==> config.mk <==
export PLATFORM = asap7
export DESIGN_NAME = hazard_forward_ctrl
export DESIGN_NICKNAME = d
export VERILOG_FILES = /design/src/rtl/hazard_forward_ctrl.sv
export SDC_FILE = /design/constraint.sdc
export NUM_CORES = 1
export LEC_CHECK = 0
export BUFFER_PORTS_ARGS = -buffer_cell BUFx2_ASAP7_75t_R
export CAP_MARGIN = 20
export CORE_ASPECT_RATIO = 1.2
export CORE_MARGIN = 0.75
export CORE_UTILIZATION = 57
export CORNER = BC
export CTS_CLUSTER_SIZE = 16
export DETAILED_ROUTE_END_ITERATION = 8
export GPL_TIMING_DRIVEN = 0
export PLACE_DENSITY = 0.78
export SYNTH_ARGS = -nofsm -noshare
export SYNTH_HDL_FRONTEND = slang
export SYNTH_SLANG_ARGS = --single-unit
==> constraint.sdc <==
# times in ps, capacitances in fF
create_clock -name clk -period 280 [get_ports clk]
set_clock_uncertainty 10 [all_clocks]
set_input_delay 28 -clock clk [delete_from_list [all_inputs] [get_ports clk]]
set_output_delay 28 -clock clk [all_outputs]
set_load 3 [all_outputs]
==> src/rtl/hazard_forward_ctrl.sv <==
// Hazard detection and EXE operand forwarding control for the 5-stage core.
// Tracks EXE/MEM/WB destination shadows, drives mux selects, ID stall and a stall counter.
module hazard_forward_ctrl #(
  parameter int REG_W = 4,
  parameter int CNT_W = 16
) (
  input  logic             clk,
  input  logic             rst,
  input  logic             forward_en,
  input  logic             freeze,
  input  logic             flush,
  input  logic             ID_valid,
  input  logic [REG_W-1:0] ID_src1,
  input  logic             ID_src1_used,
  input  logic [REG_W-1:0] ID_src2,
  input  logic             ID_two_src,
  input  logic [REG_W-1:0] ID_dest,
  input  logic             ID_WB_EN,
  input  logic             ID_MEM_R_EN,
  output logic             hazard,
  output logic [1:0]       Sel_src1,
  output logic [1:0]       Sel_src2,
  output logic [CNT_W-1:0] stall_count
);

  logic             exe_v;
  logic [REG_W-1:0] exe_src1;
  logic             exe_s1u;
  logic [REG_W-1:0] exe_src2;
  logic             exe_s2u;
  logic [REG_W-1:0] exe_dest;
  logic             exe_wb;
  logic             exe_ld;

  logic [REG_W-1:0] mem_dest;
  logic             mem_wb;
  logic [REG_W-1:0] wb_dest;
  logic             wb_wb;

  logic id_s1_exe;
  logic id_s2_exe;
  logic id_s1_mem;
  logic id_s2_mem;
  logic dep_exe;
  logic dep_mem;
  logic issue;
  logic cnt_max;

  assign id_s1_exe = ID_src1_used & exe_wb & (ID_src1 == exe_dest);
  assign id_s2_exe = ID_two_src & exe_wb & (ID_src2 == exe_dest);
  assign id_s1_mem = ID_src1_used & mem_wb & (ID_src1 == mem_dest);
  assign id_s2_mem = ID_two_src & mem_wb & (ID_src2 == mem_dest);
  assign dep_exe   = id_s1_exe | id_s2_exe;
  assign dep_mem   = id_s1_mem | id_s2_mem;

  // With forwarding only a load in EXE can't be bypassed; without it
  // anything in EXE or MEM stalls. WB is covered by the split-cycle regfile.
  always_comb begin
    hazard = 1'b0;
    if (ID_valid && !flush) begin
      if (forward_en) hazard = dep_exe & exe_ld;
      else            hazard = dep_exe | dep_mem;
    end
  end

  always_comb begin
    Sel_src1 = 2'b00;
    if (forward_en && exe_s1u) begin
      if (mem_wb && (exe_src1 == mem_dest))     Sel_src1 = 2'b01;
      else if (wb_wb && (exe_src1 == wb_dest))  Sel_src1 = 2'b10;
    end
  end

  always_comb begin
    Sel_src2 = 2'b00;
    if (forward_en && exe_s2u) begin
      if (mem_wb && (exe_src2 == mem_dest))     Sel_src2 = 2'b01;
      else if (wb_wb && (exe_src2 == wb_dest))  Sel_src2 = 2'b10;
    end
  end

  assign issue   = ID_valid & ~hazard & ~flush;
  assign cnt_max = &stall_count;

  always_ff @(posedge clk) begin
    if (rst) begin
      exe_v       <= 1'b0;
      exe_src1    <= '0;
      exe_s1u     <= 1'b0;
      exe_src2    <= '0;
      exe_s2u     <= 1'b0;
      exe_dest    <= '0;
      exe_wb      <= 1'b0;
      exe_ld      <= 1'b0;
      mem_dest    <= '0;
      mem_wb      <= 1'b0;
      wb_dest     <= '0;
      wb_wb       <= 1'b0;
      stall_count <= '0;
    end else if (!freeze) begin
      wb_dest  <= mem_dest;
      wb_wb    <= mem_wb;
      mem_dest <= exe_dest;
      mem_wb   <= exe_wb;
      if (issue) begin
        exe_v    <= 1'b1;
        exe_src1 <= ID_src1;
        exe_s1u  <= ID_src1_used;
        exe_src2 <= ID_src2;
        exe_s2u  <= ID_two_src;
        exe_dest <= ID_dest;
        exe_wb   <= ID_WB_EN;
        exe_ld   <= ID_MEM_R_EN;
      end else begin
        exe_v    <= 1'b0;
        exe_s1u  <= 1'b0;
        exe_s2u  <= 1'b0;
        exe_wb   <= 1'b0;
        exe_ld   <= 1'b0;
      end
      if (hazard && !cnt_max)
        stall_count <= stall_count + CNT_W'(1);
    end
  end

endmodule
==> asap7_excerpts/config.mk <==
# From asap7/config.mk (excerpt)
# A value set with ?= is a default, which the design's own settings replace.
export DONT_USE_CELLS          = *x1p*_ASAP7* *xp*_ASAP7*
export DONT_USE_CELLS          += SDF* ICG*
export IO_PLACER_H             ?= M4
export IO_PLACER_V             ?= M5
export MIN_ROUTING_LAYER       ?= M2
export MIN_CLK_ROUTING_LAYER   ?= M4
export MAX_ROUTING_LAYER       ?= M7
==> asap7_excerpts/tech.lef <==
# From asap7/lef/asap7_tech_1x_201209.lef (excerpt)
LAYER M1
  TYPE ROUTING ;
  DIRECTION VERTICAL ;
  PITCH 0.036 ;
  WIDTH 0.018 ;
END M1
LAYER M2
  TYPE ROUTING ;
  DIRECTION HORIZONTAL ;
  WIDTH 0.018 ;
  PITCH 0.045 0.036 ;
END M2
LAYER M3
  TYPE ROUTING ;
  DIRECTION VERTICAL ;
  PITCH 0.036 ;
  WIDTH 0.018 ;
END M3
LAYER M4
  TYPE ROUTING ;
  DIRECTION HORIZONTAL ;
  PITCH 0.048 ;
  WIDTH 0.024 ;
END M4
LAYER M5
  TYPE ROUTING ;
  DIRECTION VERTICAL ;
  PITCH 0.048 ;
  WIDTH 0.024 ;
END M5
LAYER M6
  TYPE ROUTING ;
  DIRECTION HORIZONTAL ;
  PITCH 0.064 ;
  WIDTH 0.032 ;
END M6
LAYER M7
  TYPE ROUTING ;
  DIRECTION VERTICAL ;
  PITCH 0.064 ;
  WIDTH 0.032 ;
  TYPE ROUTING ;
  DIRECTION VERTICAL ;
END M7
# From asap7/lef/asap7sc7p5t_28_R_1x_220121a.lef (excerpt)
SITE asap7sc7p5t
  CLASS CORE ;
  SIZE 0.054 BY 0.270 ;
END asap7sc7p5t
==> asap7_excerpts/setRC.tcl <==
# From asap7/setRC.tcl (excerpt)
# Resistance in kohm and capacitance in fF, per um of wire. Final timing uses extracted values instead.
set_layer_rc -layer M2 -resistance 4.62311E-02 -capacitance 1.84542E-01
set_layer_rc -layer M3 -resistance 3.63251E-02 -capacitance 1.53955E-01
set_layer_rc -layer M4 -resistance 2.03083E-02 -capacitance 1.89434E-01
set_layer_rc -layer M5 -resistance 1.93005E-02 -capacitance 1.71593E-01
set_layer_rc -layer M6 -resistance 1.18619E-02 -capacitance 1.76146E-01
set_layer_rc -layer M7 -resistance 1.25311E-02 -capacitance 1.47030E-01
set_wire_rc -signal -resistance 3.23151E-02 -capacitance 1.73323E-01
set_wire_rc -clock -resistance 5.13971E-02 -capacitance 1.44549E-01
==> asap7_excerpts/cells.lib <==
/* Parts of the Liberty data used for synthesis and timing (excerpt, values as in the source). It
   holds, for a selection of cell families, the type with the most instances after synthesis (run
   1). It also covers part of the worst setup path after layout (run 1). Some of that path's arcs
   have their delay table, with only the index points near the path's slews and loads. Of an arc's
   conditions, only those that set its delay on the path are kept. Units and nominal conditions, the
   same in each file, are given once. Other cells, attributes and tables are omitted. */
/* asap7/lib/NLDM/asap7sc7p5t_AO_RVT_FF_nldm_211120.lib.gz */
library (asap7sc7p5t_AO_RVT_FF_nldm_211120) {
  delay_model : table_lookup;
  capacitive_load_unit (1,ff);
  leakage_power_unit : "1pW";
  time_unit : "1ps";
  voltage_unit : "1V";
  nom_temperature : 0;
  nom_voltage : 0.77;
  operating_conditions (PVT_0P77V_0C) {
    process : 1;
    temperature : 0;
    voltage : 0.77;
  }
  lu_table_template (delay_template_7x7_x1) {
    variable_1 : input_net_transition;
    variable_2 : total_output_net_capacitance;
  }
  cell (AOI22x1_ASAP7_75t_R) {
    area : 0.1458;
    pin (Y) {
      direction : output;
      function : "(!A1 * !B1) + (!A1 * !B2) + (!A2 * !B1) + (!A2 * !B2)";
      timing () {
        related_pin : "B1";
        timing_sense : negative_unate;
        timing_type : combinational;
        when : "(!A1 * !A2 * B2)";
        cell_fall (delay_template_7x7_x1) {
          index_1 ("10, 20");
          index_2 ("2.88, 5.76, 11.52");
          values ( \
            "12.6537, 18.4677, 29.9381", \
            "14.5417, 20.4831, 32.03" \
          );
        }
      }
    }
    pin (A1) {
      direction : input;
      capacitance : 1.19891;
    }
    pin (A2) {
      direction : input;
      capacitance : 1.33496;
    }
    pin (B1) {
      direction : input;
      capacitance : 1.10319;
    }
    pin (B2) {
      direction : input;
      capacitance : 1.24856;
    }
  }
}
/* asap7/lib/NLDM/asap7sc7p5t_INVBUF_RVT_FF_nldm_220122.lib.gz */
library (asap7sc7p5t_INVBUF_RVT_FF_nldm_211120) {
  lu_table_template (delay_template_7x7_x1) {
    variable_1 : input_net_transition;
    variable_2 : total_output_net_capacitance;
  }
  cell (BUFx2_ASAP7_75t_R) {
    area : 0.0729;
    pin (Y) {
      direction : output;
      function : "A";
      timing () {
        related_pin : "A";
        timing_sense : positive_unate;
        timing_type : combinational;
        cell_rise (delay_template_7x7_x1) {
          index_1 ("5, 10, 20");
          index_2 ("1.44, 2.88, 5.76, 11.52, 23.04");
          values ( \
            "12.833, 15.1458, 19.2469, 27.0069, 42.2618", \
            "14.375, 16.6819, 20.7855, 28.5441, 43.7948", \
            "17.1077, 19.4002, 23.4934, 31.2509, 46.5124" \
          );
        }
      }
    }
    pin (A) {
      direction : input;
      capacitance : 0.577042;
    }
  }
  cell (INVx1_ASAP7_75t_R) {
    area : 0.04374;
    leakage_power () {
      value : 32.6162;
    }
    pin (Y) {
      direction : output;
      function : "!A";
    }
    pin (A) {
      direction : input;
      capacitance : 0.683716;
    }
  }
}
/* asap7/lib/NLDM/asap7sc7p5t_OA_RVT_FF_nldm_211120.lib.gz */
library (asap7sc7p5t_OA_RVT_FF_nldm_211120) {
  cell (OA211x2_ASAP7_75t_R) {
    area : 0.11664;
    leakage_power () {
      value : 109.87;
    }
    pin (Y) {
      direction : output;
      function : "(A1 * B * C) + (A2 * B * C)";
    }
    pin (A1) {
      direction : input;
      capacitance : 0.541166;
    }
    pin (A2) {
      direction : input;
      capacitance : 0.570419;
    }
    pin (B) {
      direction : input;
      capacitance : 0.437017;
    }
    pin (C) {
      direction : input;
      capacitance : 0.447261;
    }
  }
}
/* asap7/lib/NLDM/asap7sc7p5t_SIMPLE_RVT_FF_nldm_211120.lib.gz */
library (asap7sc7p5t_SIMPLE_RVT_FF_nldm_250407) {
  lu_table_template (delay_template_7x7) {
    variable_1 : input_net_transition;
    variable_2 : total_output_net_capacitance;
  }
  cell (AND3x1_ASAP7_75t_R) {
    area : 0.08748;
    pin (Y) {
      direction : output;
      function : "(A * B * C)";
      timing () {
        related_pin : "C";
        timing_sense : positive_unate;
        timing_type : combinational;
        cell_rise (delay_template_7x7) {
          index_1 ("20, 40");
          index_2 ("0.72, 1.44, 2.88");
          values ( \
            "19.0026, 21.6116, 26.0782", \
            "20.7297, 23.4116, 27.9541" \
          );
        }
      }
    }
    pin (A) {
      direction : input;
      capacitance : 0.653322;
    }
    pin (B) {
      direction : input;
      capacitance : 0.612447;
    }
    pin (C) {
      direction : input;
      capacitance : 0.645417;
    }
  }
  cell (AND4x2_ASAP7_75t_R) {
    area : 0.11664;
    pin (Y) {
      direction : output;
      function : "(A * B * C * D)";
      timing () {
        related_pin : "C";
        timing_sense : positive_unate;
        timing_type : combinational;
        cell_rise (delay_template_7x7) {
          index_1 ("5, 10");
          index_2 ("1.44, 2.88");
          values ( \
            "25.9816, 29.2532", \
            "26.7633, 30.035" \
          );
        }
      }
    }
    pin (A) {
      direction : input;
      capacitance : 0.656848;
    }
    pin (B) {
      direction : input;
      capacitance : 0.613642;
    }
    pin (C) {
      direction : input;
      capacitance : 0.611367;
    }
    pin (D) {
      direction : input;
      capacitance : 0.629098;
    }
  }
  cell (NAND2x1_ASAP7_75t_R) {
    area : 0.08748;
    cell_leakage_power : 73.0228;
    leakage_power () {
      value : 73.0228;
    }
    pin (Y) {
      direction : output;
      function : "(!A) + (!B)";
      timing () {
        related_pin : "A";
        timing_sense : negative_unate;
        timing_type : combinational;
        cell_rise (delay_template_7x7) {
          index_1 ("20, 40");
          index_2 ("1.44, 2.88, 5.76");
          values ( \
            "14.6909, 18.764, 26.4519", \
            "19.5726, 24.8797, 33.49" \
          );
        }
      }
    }
    pin (A) {
      direction : input;
      capacitance : 1.07898;
    }
    pin (B) {
      direction : input;
      capacitance : 1.08055;
    }
  }
  cell (XOR2x2_ASAP7_75t_R) {
    area : 0.16038;
    cell_leakage_power : 157.72;
    leakage_power () {
      value : 157.72;
    }
    pin (Y) {
      direction : output;
      function : "(A * !B) + (!A * B)";
      timing () {
        related_pin : "B";
        timing_sense : non_unate;
        timing_type : combinational;
        cell_rise (delay_template_7x7) {
          index_1 ("20, 40");
          index_2 ("1.44, 2.88");
          values ( \
            "28.3523, 30.9757", \
            "32.7811, 35.3928" \
          );
        }
      }
    }
    pin (A) {
      direction : input;
      capacitance : 0.995826;
    }
    pin (B) {
      direction : input;
      capacitance : 1.08174;
    }
  }
}
/* asap7/lib/NLDM/asap7sc7p5t_SEQ_RVT_FF_nldm_220123.lib */
library (asap7sc7p5t_SEQ_RVT_FF_nldm_220123) {
  lu_table_template (delay_template_7x7) {
    variable_1 : input_net_transition;
    variable_2 : total_output_net_capacitance;
  }
  cell (DFFHQNx1_ASAP7_75t_R) {
    area : 0.2916;
    leakage_power () {
      value : 150.698;
    }
    pin (QN) {
      direction : output;
      function : "IQN";
      timing () {
        related_pin : "CLK";
        timing_sense : non_unate;
        timing_type : rising_edge;
        cell_rise (delay_template_7x7) {
          index_1 ("20, 40, 80");
          index_2 ("0.72, 1.44");
          values ( \
            "37.8917, 41.225", \
            "41.5975, 44.9369", \
            "46.4214, 49.7606" \
          );
        }
      }
    }
    pin (CLK) {
      direction : input;
      capacitance : 0.52201;
    }
    pin (D) {
      direction : input;
      capacitance : 0.62135;
    }
    ff (IQN,IQNN) {
      clocked_on : "CLK";
      next_state : "!D";
    }
  }
}
=== Yosys cells after proc, flatten, opt, wreduce, memory -nomap -nowiden ===
Cells that the tools add are included.

* Input bits: 22
* Bits in latches: 0
* Memory bits (read-only): 0
* Memories kept: 0
* Logic and storage cells: 63
* Flip-flop bits (word level): 42
* Memory bits (writable): 0
* Output and inout port bits: 21

* Bitwise gates (word level): 17
* Eq/ne operators: 8
* Shift-type cells: 0
* Order comparisons: 0
* $mul: 0
* Muxes and demuxes: 12
* Divide/modulo/power cells: 0
* Reductions and logical operators: 13
* Add/sub/neg operators: 1

{| class="wikitable"
|+ Operator list
! cell !! number
|-
| 4-bit equality test || 8
|-
| 16-bit by 1-bit adder with 16-bit output (second input constant) || 1
|-
| 16-bit AND reduction || 1
|-
| 2-bit two-way mux || 6
|-
| 1-bit bitwise AND || 11
|-
| 1-bit logical AND || 8
|-
| 1-bit two-way mux || 6
|-
| 2-bit AND reduction || 2
|-
| 1-bit NOT || 3
|-
| 1-bit OR || 3
|-
| 1-bit zero test || 2
|}

=== Logic depth before layout (Yosys ltp) ===
Gate-level depths: netlist (run 1).

* Word-level depth: 10
* Mapped depth: 8
* Depth with buffers taken out: 6

=== Least setup slack after synthesis (run 1) ===
No wires, ideal clock.

* Path kind: register to register
* Start: reg stall_count[3]
* End: reg stall_count[13]
* Slack: 41.8 ps
* Buffers on the path: 1
* Stages on the path, launching flop included: 8
* Library setup time: 15.2 ps
* Arrival: 213.0 ps
* Cell sequence: DFFHQNx1 OR5x2 OR4x2 OAI21x1 AO21x1 BUFx6f OR4x1 AND3x2

* Longest elaborated chain between the ends: 4
* Elaborated cells on any way between the ends: 5
* Classes of those cells: add/sub: 1; reduce/logical: 4

{| class="wikitable"
|+ RTL lines
! element !! line !! RTL
|-
| start: declaration || 23 || <nowiki>output logic [CNT_W-1:0] stall_count</nowiki>
|-
| start signal: assignment || 122 || <nowiki>stall_count <= stall_count + CNT_W'(1);</nowiki>
|-
| branches (longest 4 deep; another with 16-bit by 1-bit adder with 16-bit output) || - ||
|}

Parallel ways; which one is timed is not known.
A chain may end at the register's enable or synchronous reset.

=== Worst setup path in the final report (run 1) ===
* Start: reg mem_dest[1]
* End: out hazard

* Longest elaborated chain between the ends: 6
* Elaborated cells on any way between the ends: 8
* Classes of those cells: eq/ne: 2; mux: 2; bitwise: 4

{| class="wikitable"
|+ RTL lines
! element !! line !! RTL
|-
| start: declaration || 35 || <nowiki>logic [REG_W-1:0] mem_dest;</nowiki>
|-
| start signal: assignment || 103 || <nowiki>mem_dest <= exe_dest;</nowiki>
|-
| 4-bit equality test, on equally long branches || 51, 52 ||
|-
| 1-bit bitwise AND, on equally long branches || 51, 52 ||
|-
| 1-bit OR (*) || 54 || <nowiki>assign dep_mem = id_s1_mem | id_s2_mem;</nowiki>
|-
| 1-bit OR (*) || 62 || <nowiki>else hazard = dep_exe | dep_mem;</nowiki>
|-
| 1-bit two-way mux (*) || 61 || <nowiki>if (forward_en) hazard = dep_exe & exe_ld;</nowiki>
|-
| 1-bit two-way mux (*) || 60 || <nowiki>if (ID_valid && !flush) begin</nowiki>
|-
| end: declaration || 20 || <nowiki>output logic hazard,</nowiki>
|}

Every way passes the cells marked *; elsewhere a longest branch is shown, timed or not.

=== Cells and area after synthesis (run 1), for the excerpt's cell types ===
{| class="wikitable"
|+ Instances and area
! cell type !! number !! total area (um^2)
|-
| DFFHQNx1 || 42 || 12.247
|-
| INVx1 || 36 || 1.575
|-
| XOR2x2 || 24 || 3.849
|-
| OA211x2 || 24 || 2.799
|-
| NAND2x1 || 20 || 1.750
|-
| BUFx2 || 13 || 0.948
|-
| AND3x1 || 7 || 0.612
|-
| AOI22x1 || 2 || 0.292
|-
| AND4x2 || 2 || 0.233
|-
| other types (28) || 96 || 11.183
|-
| all cells || 266 || 35.488
|}

=== Cell delays on the worst setup path of the routed design (run 1) ===
Loads are pin plus wire capacitance. Wire resistance can move a delay away from a plain table lookup.

* Path kind: register to output
* Clock arrival at the launching flip-flop: 40.9 ps

{| class="wikitable"
|+ Arc by arc
! cell type !! timing arc !! edges !! input wire delay (ps) !! slew at the input (ps) !! fanout !! load capacitance (fF) !! arc delay (ps)
|-
| DFFHQNx1 || CLK to QN || rise to rise || 0.0 || 30.4 || 1 || 0.59 || 39.2
|-
| BUFx2 || A to Y || rise to rise || 0.0 || 11.5 || 6 || 7.50 || 22.9
|-
| XOR2x2 || B to Y || rise to rise || 0.8 || 26.6 || 1 || 0.70 || 28.5
|-
| AND4x2 || C to Y || rise to rise || 0.1 || 7.0 || 2 || 1.77 || 27.0
|-
| AOI22x1 || B1 to Y || rise to fall || 0.2 || 12.9 || 5 || 4.65 || 16.6
|-
| NAND2x1 || A to Y || fall to rise || 0.5 || 28.4 || 2 || 2.05 || 18.6
|-
| AND3x1 || C to Y || rise to rise || 0.2 || 21.5 || 1 || 0.67 || 18.9
|-
| BUFx2 || A to Y || rise to rise || 0.0 || 8.8 || 1 || 3.13 || 16.6
|}

* Arrival: 231.2 ps
* Data required time: 242.0 ps
* Slack: 10.8 ps

==> impl_metrics.csv, run 1 <==
group,metric,value,unit
status,outcome,"finished clean",
worst_setup_path,startpoint_type,"register",
placed_design,gp_congestion,0.575,
worst_setup_path,cp.required,242,ps
cts,cts_root_buf,"BUFx2",
synthesis,synth_seq_area_share,34.5,%
cells_and_area,fin_cells,392,
routing,wl_per_cell,1.73,um
routing,ant_nets,0,
synthesis,netlist_instances,266,
global_routing,grt_pass1_wl,1.09,mm
cts,clock-sinks,42,
worst_setup_path,path_max_fanout,6,
routing,drcViolationCount,0,
global_routing,grt_pass1_vias,2405,
cells_and_area,n_antenna_cell,0,
pwr,power_density,12000,nW/um2
floorplan,dieHeight,10.1,um
cts,cts_buffers,5,
pwr,p_switching,121,uW
pwr,pwr-share-seq,47.2,%
placed_design,hpwl,523,um
timing,worst_pin_slew,45.9,ps
routing,first_pass_iters,4,
routing,routed_wl,677,um
cts,cts_max_level,2,
global_routing,track_usage,9.75,%
routing,drt_iter0_markers,59,
global_routing,grt_overflow_total,0,
synthesis,synth_top_cell_by_area,"DFFHQNx1",
synthesis,synth_area,35.5,um2
floorplan,core_area,60.1,um2
pwr,total_leakage_power,0.0284,uW
placed_design,dp_slack,28.0,ps
floorplan,die_area,88.3,um2
timing,setup_viol,0,
timing,finalCriticalPeriod,269,ps
placed_design,placed_cells,369,
synthesis,synth_top_area_share,34.5,%
min_path,worst_hold_path_type,"in2reg",
cells_and_area,drive_above_1_share,53.3,%
pwr,p_clk_share,36.2,%
timing,fin_crit_sh,96.2,%
synthesis,synth-seq-cells,42,
pwr,finalPower,510,uW
run,cap_violations,0,
floorplan,ios,43,
cts,cts_tree,"built",
timing,finalHoldViolCount,0,
pwr,combPwrFrac,16.6,%
pwr,swShare,23.6,%
synthesis,yosysWarnings,1,
floorplan,num_rows,31,
synthesis,synth_cell_types,37,
synthesis,yosys-top-cells-area,"DFFHQNx1 35%, XOR2x2 11%, OA211x2 7.9%",
timing,drv_slew,0,
cells_and_area,final_common_cell,"BUFx2",
cts,cts-resized-gates,0,
floorplan,initial_core_util,59.0,%
cells_and_area,final_nets,351,
timing,max-slew-margin-rel,85.7,%
timing,worst_slack,10.8,ps
cells_and_area,syn_to_final_growth,19.8,%
global_routing,grt_max_degree,14,
cts,clock_latency,41,ps
routing,vias_per_cell,6.56,
synthesis,avgSynthCellArea,0.133,um2
cts,cts.clk_slew.worst_paths,31,ps
pwr,vdd_ir_drop_max,3.42,mV
pwr,cell_internal_pwr,389,uW
worst_setup_path,path_class,"reg2out",
timing,timing.setup.tns,0,ps
cts,cts_buffer_depth,2,
floorplan,dieWidth,8.70,um
cells_and_area,final_cell_mix,"74 x BUFx2, 42 x DFFHQNx1, 36 x INVx1",
timing,rsz0062_at_grt,"no",
worst_setup_path,critical_path_arrival,231,ps
synthesis,syn_nets,288,
timing,fmax,3710,MHz
worst_setup_path,end_kind,"primary output",
routing,vias,2572,
placed_design,portBuffers,41,
==> layer usage <==
metal / routed length, um / GRT usage, %
M6: 0 / 0
M5: 17 / 2.84
M7: 0 / 0
M4: 38 / 2.70
M2: 251 / 19.3
M3: 370 / 22.1
==> power groups by stage <==
stage	Combinational [uW]	Clock, uW	Sequential [uW]
5_1_grt	87.9	192	241
3_5_place_dp	79.9	0	250
2_1_floorplan	64.6	0	249
3_3_place_gp	79.3	0	250
4_1_cts	83.7	185	241
6_report	84.7	184	241
==> Yosys cell counts (all sizes together) <==
library cell / n
DFFHQN: 42
INV: 36
OA211: 24
XOR2: 24
NAND2: 20
BUF: 15
OA21: 13
AND2: 10
AND3: 10
OR3: 10
OAI21: 8
XNOR2: 8
OR4: 7
AND4: 6
AO21: 5
AO32: 5
OR5: 4
NOR2: 3
AND5: 2
AOI211: 2
AOI21: 2
AOI22: 2
NOR3: 2
OR2: 2
AO22: 1
AO31: 1
NAND3: 1
OA31: 1
==> path summary, 6_finish.rpt <==
check / startpoint / endpoint / slack, ps / cells after the start
hold / removal: ID_two_src / exe_s2u$_SDFFE_PP0N_ / 3 / 3
setup / recovery: mem_dest[1]$_SDFFE_PP0N_ / hazard / 11 / 7
setup reg to reg: stall_count[3]$_SDFFE_PP0P_ / stall_count[13]$_SDFFE_PP0P_ / 26 / 7
hold reg to reg: stall_count[15]$_SDFFE_PP0P_ / stall_count[15]$_SDFFE_PP0P_ / 28 / 1
==> critical path, stage by stage (launching register included) <==
cell,delay [ps]
DFFHQNx1,39
BUFx2,23
XOR2x2,28
AND4x2,27
AOI22x1,17
NAND2x1,19
AND3x1,19
BUFx2,17
==> state kept, by name, indices dropped and copies added (netlist names) <==
register	flops
stall_count	16
wb_wb	1
exe_src2	4
wb_dest	4
mem_dest	4
exe_src1	4
exe_dest	4
exe_s2u	1
exe_wb	1
exe_ld	1
mem_wb	1
exe_s1u	1
==> kinds of logic after synthesis <==
| family | after synthesis | share of synthesized area, % |
|---|---|---|
| AND/OR/NAND/NOR | 77 | 22.0 |
| AO/OA/AOI/OAI | 64 | 21.2 |
| buffers and inverters | 51 | 7.76 |
| flip-flops | 42 | 34.5 |
| XOR/XNOR | 32 | 14.5 |
==> metrics by stage <==
step | hold slack [ps] | utilization (%) | instance area [um2]
finish | 2.85 | 70.7 | 42.5
global route | 1.12 | 70.7 | 42.5
CTS | 0.0579 | 70.4 | 42.3
detailed placement | 27.7 | 67.0 | 40.3
global placement | 27.0 | 67.0 | 40.3
floorplan | 25.7 | - | 35.5
==> timing repair <==
action                                 4_1_cts  5_1_grt
setup buffers                                0        0
hold buffers                                12        3
endpoints found under the hold margin       16        3
==> final cells by class <==
class | count | area (um2)
multi-input cells | 173 | 20.5
fillers | 332 | 17.6
flip-flops and latches | 42 | 12.2
repair buffers | 56 | 4.08
well taps | 62 | 1.81
inverters | 36 | 1.57
plain buffers | 15 | 1.18
clock buffers | 8 | 1.15
(Power assumes the default switching activity.)
==> run 2: changes to the inputs <==
==> constraint.sdc (replaced) <==
# times in ps, capacitances in fF
create_clock -name clk -period 280 [get_ports clk]
set_clock_uncertainty 10 [all_clocks]
set_input_delay 14 -clock clk [delete_from_list [all_inputs] [get_ports clk]]
set_output_delay 14 -clock clk [all_outputs]
set_load 3 [all_outputs]
==> run 2 against run 1 <==
Against the previous run:
- critical path depth is the same
- wire length increased by 4.4%
- die area unchanged
- hold slack better by 0.96 ps
- flip-flop and latch count unchanged
- critical endpoint unchanged
- largest power group unchanged
==> impl_metrics.csv, run 2 (same netlist as run 1, synthesis figures left out) <==
group,metric,value,unit
status,outcome,"finished clean",
floorplan,die_area,88.3,um2
min_path,worst_hold_path_type,"in2reg",
routing,first_pass_iters,4,
cts,cts_tree,"built",
cts,cts_setup_buffers,0,
worst_setup_path,critical_path_arrival,232,ps
worst_setup_path,end_kind,"primary output",
global_routing,grt_pass1_vias,2544,
worst_setup_path,cp.required,256,ps
floorplan,dieWidth,8.70,um
cells_and_area,final_common_cell,"BUFx2",
timing,fin_crit_sh,91.4,%
timing,holdWs,3.80,ps
routing,dr_wl_m4,39,um
worst_setup_path,startpoint_type,"register",
timing,finalCriticalPeriod,256,ps
cts,clock-sinks,42,
cts,clock_latency,42,ps
cts,cts_max_level,2,
pwr,total_leakage_power,0.0292,uW
global_routing,grt_overflow_total,0,
cts,cts.clk_slew.worst_paths,31,ps
worst_setup_path,max_stage_delay,39,ps
run,cap_violations,0,
routing,wl_per_cell,1.72,um
cells_and_area,regMostFlops,"stall_count",
cts,cts_buffer_depth,2,
placed_design,hpwl,523,um
placed_design,gp_congestion,0.575,
cells_and_area,post-route-util,73.2,%
routing,wl_m2,259,um
pwr,power_density,11700,nW/um2
timing,max-slew-margin-rel,86.1,%
timing,rsz0062_at_grt,"no",
cells_and_area,largest_reg_flops,16,
routing,ant_nets,0,
cells_and_area,nFillCells,314,
floorplan,ios,43,
cells_and_area,final_cell_mix,"94 x BUFx2, 42 x DFFHQNx1, 36 x INVx1",
timing,timing.setup.tns,0,ps
floorplan,core_area,60.1,um2
cells_and_area,multi_input_area,20.5,um2
routing,vias,2693,
worst_setup_path,path_class,"reg2out",
timing,finalHoldViolCount,0,
pwr,vdd_ir_drop_max,3.44,mV
pwr,finalPower,516,uW
routing,routed_wl,707,um
cts,cts_buffers,5,
floorplan,num_rows,31,
global_routing,track_usage,10.1,%
routing,vias_per_cell,6.54,
worst_setup_path,cp_slowest_cell,"DFFHQNx1",
worst_setup_path,path_max_fanout,6,
floorplan,initial_core_util,59.0,%
routing,dr_wl_m3,389,um
cells_and_area,drive_above_1_share,56.0,%
floorplan,dieHeight,10.1,um
timing,worst_pin_slew,44.5,ps
cts,postCtsHoldBufs,34,
timing,fmax,3910,MHz
cells_and_area,regArea,12.2,um2
timing,drv_slew,0,
placed_design,portBuffers,41,
routing,drt_iter0_markers,73,
cells_and_area,syn_to_final_growth,24.0,%
routing,drcViolationCount,0,
worst_setup_path,path_cells,"BUFx2, XOR2x2, AND4x2, AOI22x1, NAND2x1, AND3x1, BUFx2",
global_routing,grt_max_degree,14,
timing,setup_viol,0,
global_routing,grt_pass1_wl,1.14,mm
cts,cts-resized-gates,0,
cts,cts_root_buf,"BUFx2",
worst_setup_path,crit_top_cell,"BUFx2",
cells_and_area,n_antenna_cell,0,
cells_and_area,final_nets,371,
## run 2: cell types whose count changed in the layout (fill, tap and decap cells not counted)
cell   previous run  this run
BUFx2            74        94
## run 2: cell type report
class	instances	area share, %
buffer	15	2.68
inverter	36	3.58
timing repair buffer	76	12.6
tap	62	4.11
multi-input combinational	173	46.6
sequential	42	27.8
clock buffer	8	2.62
## run 2: critical path, delay by kind of cell (launching register included)
| kind | cells | cell delay [ps] |
|---|---|---|
| DFF | 1 | 39 |
| AOI/OAI and AO/OA | 1 | 17 |
| and+or+nand+nor | 3 | 65 |
| xor gates and xnor gates | 1 | 28 |
| buffers and inverters | 2 | 40 |
## run 2: path summary, 6_finish.rpt
check | startpoint | to | slack, ps | cells after the start
max reg2reg | stall_count[3]$_SDFFE_PP0P_ | stall_count[13]$_SDFFE_PP0P_ | 26 | 7
max | mem_dest[1]$_SDFFE_PP0N_ | hazard | 24 | 7
min | ID_src1_used | exe_s1u$_SDFFE_PP0N_ | 4 | 4
min reg2reg | stall_count[15]$_SDFFE_PP0P_ | stall_count[15]$_SDFFE_PP0P_ | 28 | 1
## run 2: stage by stage
step	area, um2	worst slack [ps]	std cells
2_1_floorplan	35.5	41.8	266
3_3_place_gp	40.3	28.9	369
3_5_place_dp	40.3	28.0	369
4_1_cts	43.9	25.0	411
5_1_grt	44.0	17.8	412
6_report	44.0	24.0	412
## run 2: layer usage
metal,part of all wire [%],global-route usage [%],vias up
M1,-,-,1083
M2,37,19.9,1481
M3,55,23.1,103
M4,5.5,2.56,26
M5,2.7,3.03,0
M6,0,0,0
M7,0,0,-
## run 2: power breakdown
group / total (uW) / internal, uW / leakage [uW] / switching, uW
registers: 241 / 233 / 0.00688 / 7.28
clock network: 184 / 105 / 0.000989 / 80.0
logic: 91.2 / 55.9 / 0.0214 / 35.2
total: 516 / 394 / 0.0292 / 122
==> run 3: changes to the inputs <==
Settings changed: MAX_ROUTING_LAYER set to M5, REMOVE_ABC_BUFFERS set to 1.
==> run 3 against run 2 <==
Against the previous run:
- utilization down 2.4 points
- critical endpoint is now exe_dest[2]$_SDFFE_PP0P_
- combinational power down 7.6%
- setup slack lost 14 ps
- cell count shrank 3.9%
- global-route usage up 2.2 points
- wire length is 8.5% lower
- cell area down 3.3%
- first-iteration DRC count is 56% lower
- register-to-register slack lost 16 ps
- die area did not move
==> impl_metrics.csv, run 3 (same netlist as run 1, synthesis figures left out) <==
group,metric,value,unit
cts,cts_max_level,2,
worst_setup_path,crit_family,"simple AND/OR/NAND/NOR gates",
worst_setup_path,max_stage_delay,61,ps
routing,drt_iter0_markers,32,
routing,first_pass_iters,3,
cells_and_area,largest_reg_flops,16,
cts,cts_buffer_depth,2,
pwr,cell_internal_pwr,366,uW
floorplan,core_area,60.1,um2
cts,clock-sinks,42,
timing,drv_slew,0,
pwr,combPwrFrac,17.4,%
worst_setup_path,cp-startpoint,"mem_dest[1]$_SDFFE_PP0N_",
placed_design,placed_cells,355,
cells_and_area,final_common_cell,"BUFx2",
worst_setup_path,path_max_fanout,20,
routing,routed_wl,647,um
routing,ant_nets,0,
pwr,pwr-share-seq,50.2,%
cells_and_area,syn_to_final_growth,19.8,%
pwr,total_leakage_power,0.0277,uW
pwr,power_density,11400,nW/um2
worst_setup_path,crit_buf_inv,0,
worst_setup_path,startpoint_type,"register",
timing,timing.setup.tns,0,ps
floorplan,die_area,88.3,um2
global_routing,grt_max_degree,41,
cells_and_area,final_cell_mix,"81 x BUFx2, 42 x DFFHQNx1, 36 x INVx1",
routing,wl_per_cell,1.63,um
timing,worst_slack,10.2,ps
floorplan,ios,43,
timing,fmax,3710,MHz
placed_design,hpwl,466,um
timing,setup_viol,0,
status,outcome,"finished clean",
routing,vias,2554,
timing,worst_pin_slew,182,ps
pwr,p_clk_share,32.4,%
worst_setup_path,crit_top_cell,"OA21x2",
cts,clock_latency,41,ps
timing,fin_crit_sh,96.4,%
worst_setup_path,cp.required,302,ps
cells_and_area,fin_cells,396,
cts,cts_setup_buffers,0,
routing,dr_wl_m4,36,um
cts,cts.clk_slew.worst_paths,31,ps
min_path,hp-start,"ID_two_src",
min_path,worst_hold_path_type,"in2reg",
global_routing,grt_pass1_vias,2513,
floorplan,initial_core_util,59.0,%
routing,vias_per_cell,6.45,
global_routing,track_usage,12.3,%
pwr,swShare,24.7,%
cts,cts_buffers,5,
routing,dr_wl_m3,348,um
worst_setup_path,path_cells,"XOR2x2, AND4x2, AOI22x1, NAND3x1, OA21x2, OA21x2",
cells_and_area,regMostFlops,"stall_count",
timing,rsz0062_at_grt,"no",
global_routing,grt_pass1_wl,1.07,mm
routing,drcViolationCount,0,
cts,cts_root_buf,"BUFx2",
timing,finalCriticalPeriod,270,ps
floorplan,dieHeight,10.1,um
placed_design,portBuffers,42,
cells_and_area,final_nets,355,
pwr,vdd_ir_drop_max,2.70,mV
cts,cts_tree,"built",
run,cap_violations,0,
placed_design,dp_slack,14.6,ps
floorplan,num_rows,31,
routing,wl_m2,243,um
worst_setup_path,end_kind,"register",
pwr,finalPower,485,uW
cells_and_area,n_antenna_cell,0,
worst_setup_path,r2r-start,"mem_dest[1]$_SDFFE_PP0N_",
timing,max-slew-margin-rel,43.0,%
timing,finalHoldViolCount,0,
worst_setup_path,critical_path_arrival,292,ps
timing,holdWs,2.13,ps
pwr,p_switching,120,uW
global_routing,grt_overflow_total,0,
worst_setup_path,cp_slowest_cell,"NAND3x1",
worst_setup_path,path_class,"reg2reg",
placed_design,gp_congestion,0.605,
cells_and_area,drive_above_1_share,53.9,%
floorplan,dieWidth,8.70,um
[run 3: layer usage]
layer	up-vias	global-route usage, %	part of all wire, %
M1	1051	-	-
M2	1374	17.9	38
M3	105	22.0	54
M4	24	2.93	5.6
M5	0	2.34	2.9
M6	0	-	0
M7	-	-	0
[run 3: power groups by stage]
| stage | sequential [uW] | clock [uW] | combinational, uW |
|---|---|---|---|
| 2_1_floorplan | 251 | 0 | 56.4 |
| 3_3_place_gp | 253 | 0 | 73.0 |
| 3_5_place_dp | 253 | 0 | 73.5 |
| 4_1_cts | 244 | 158 | 83.6 |
| 5_1_grt | 245 | 164 | 87.6 |
| 6_report | 244 | 157 | 84.3 |
[run 3: worst paths after layout]
path / to / slack (ps) / cells after the start
worst min register to register: stall_count[15]$_SDFFE_PP0P_ / 28 / 1
worst max-delay path: exe_dest[2]$_SDFFE_PP0P_ / 10 / 6
worst max register to register: exe_dest[2]$_SDFFE_PP0P_ / 10 / 6
worst min-delay path: exe_s2u$_SDFFE_PP0N_ / 2 / 4
[run 3: final cells by class]
| class | instances | area [um2] |
|---|---|---|
| Fill cell | 308 | 17.6 |
| Multi-Input combinational cell | 173 | 20.5 |
| Timing Repair Buffer | 75 | 5.47 |
| Clock buffer | 7 | 0.875 |
| Tap cell | 62 | 1.81 |
| Inverter | 36 | 1.57 |
| Clock inverter | 1 | 0.0729 |
| Sequential cell | 42 | 12.2 |
[run 3: worst register-to-register path, delay by kind of cell (launching register included)]
| family | cells | stage delay, ps |
|---|---|---|
| AND/OR/NAND/NOR | 2 | 89 |
| AO/OA/AOI/OAI | 3 | 68 |
| flip-flops | 1 | 61 |
| XOR/XNOR | 1 | 34 |
[run 3: what timing repair did]
action                                 CTS  global route
hold buffers                            33             0
endpoints found under the hold margin   23             0
resized for setup                        0             0
[run 3: per-stage QoR]
step           cell area [um2]  utilization, %
2_1_floorplan             34.3               -
3_3_place_gp              39.2            65.2
3_5_place_dp              39.2            65.2
4_1_cts                   42.5            70.7
5_1_grt                   42.5            70.7
6_report                  42.5            70.7
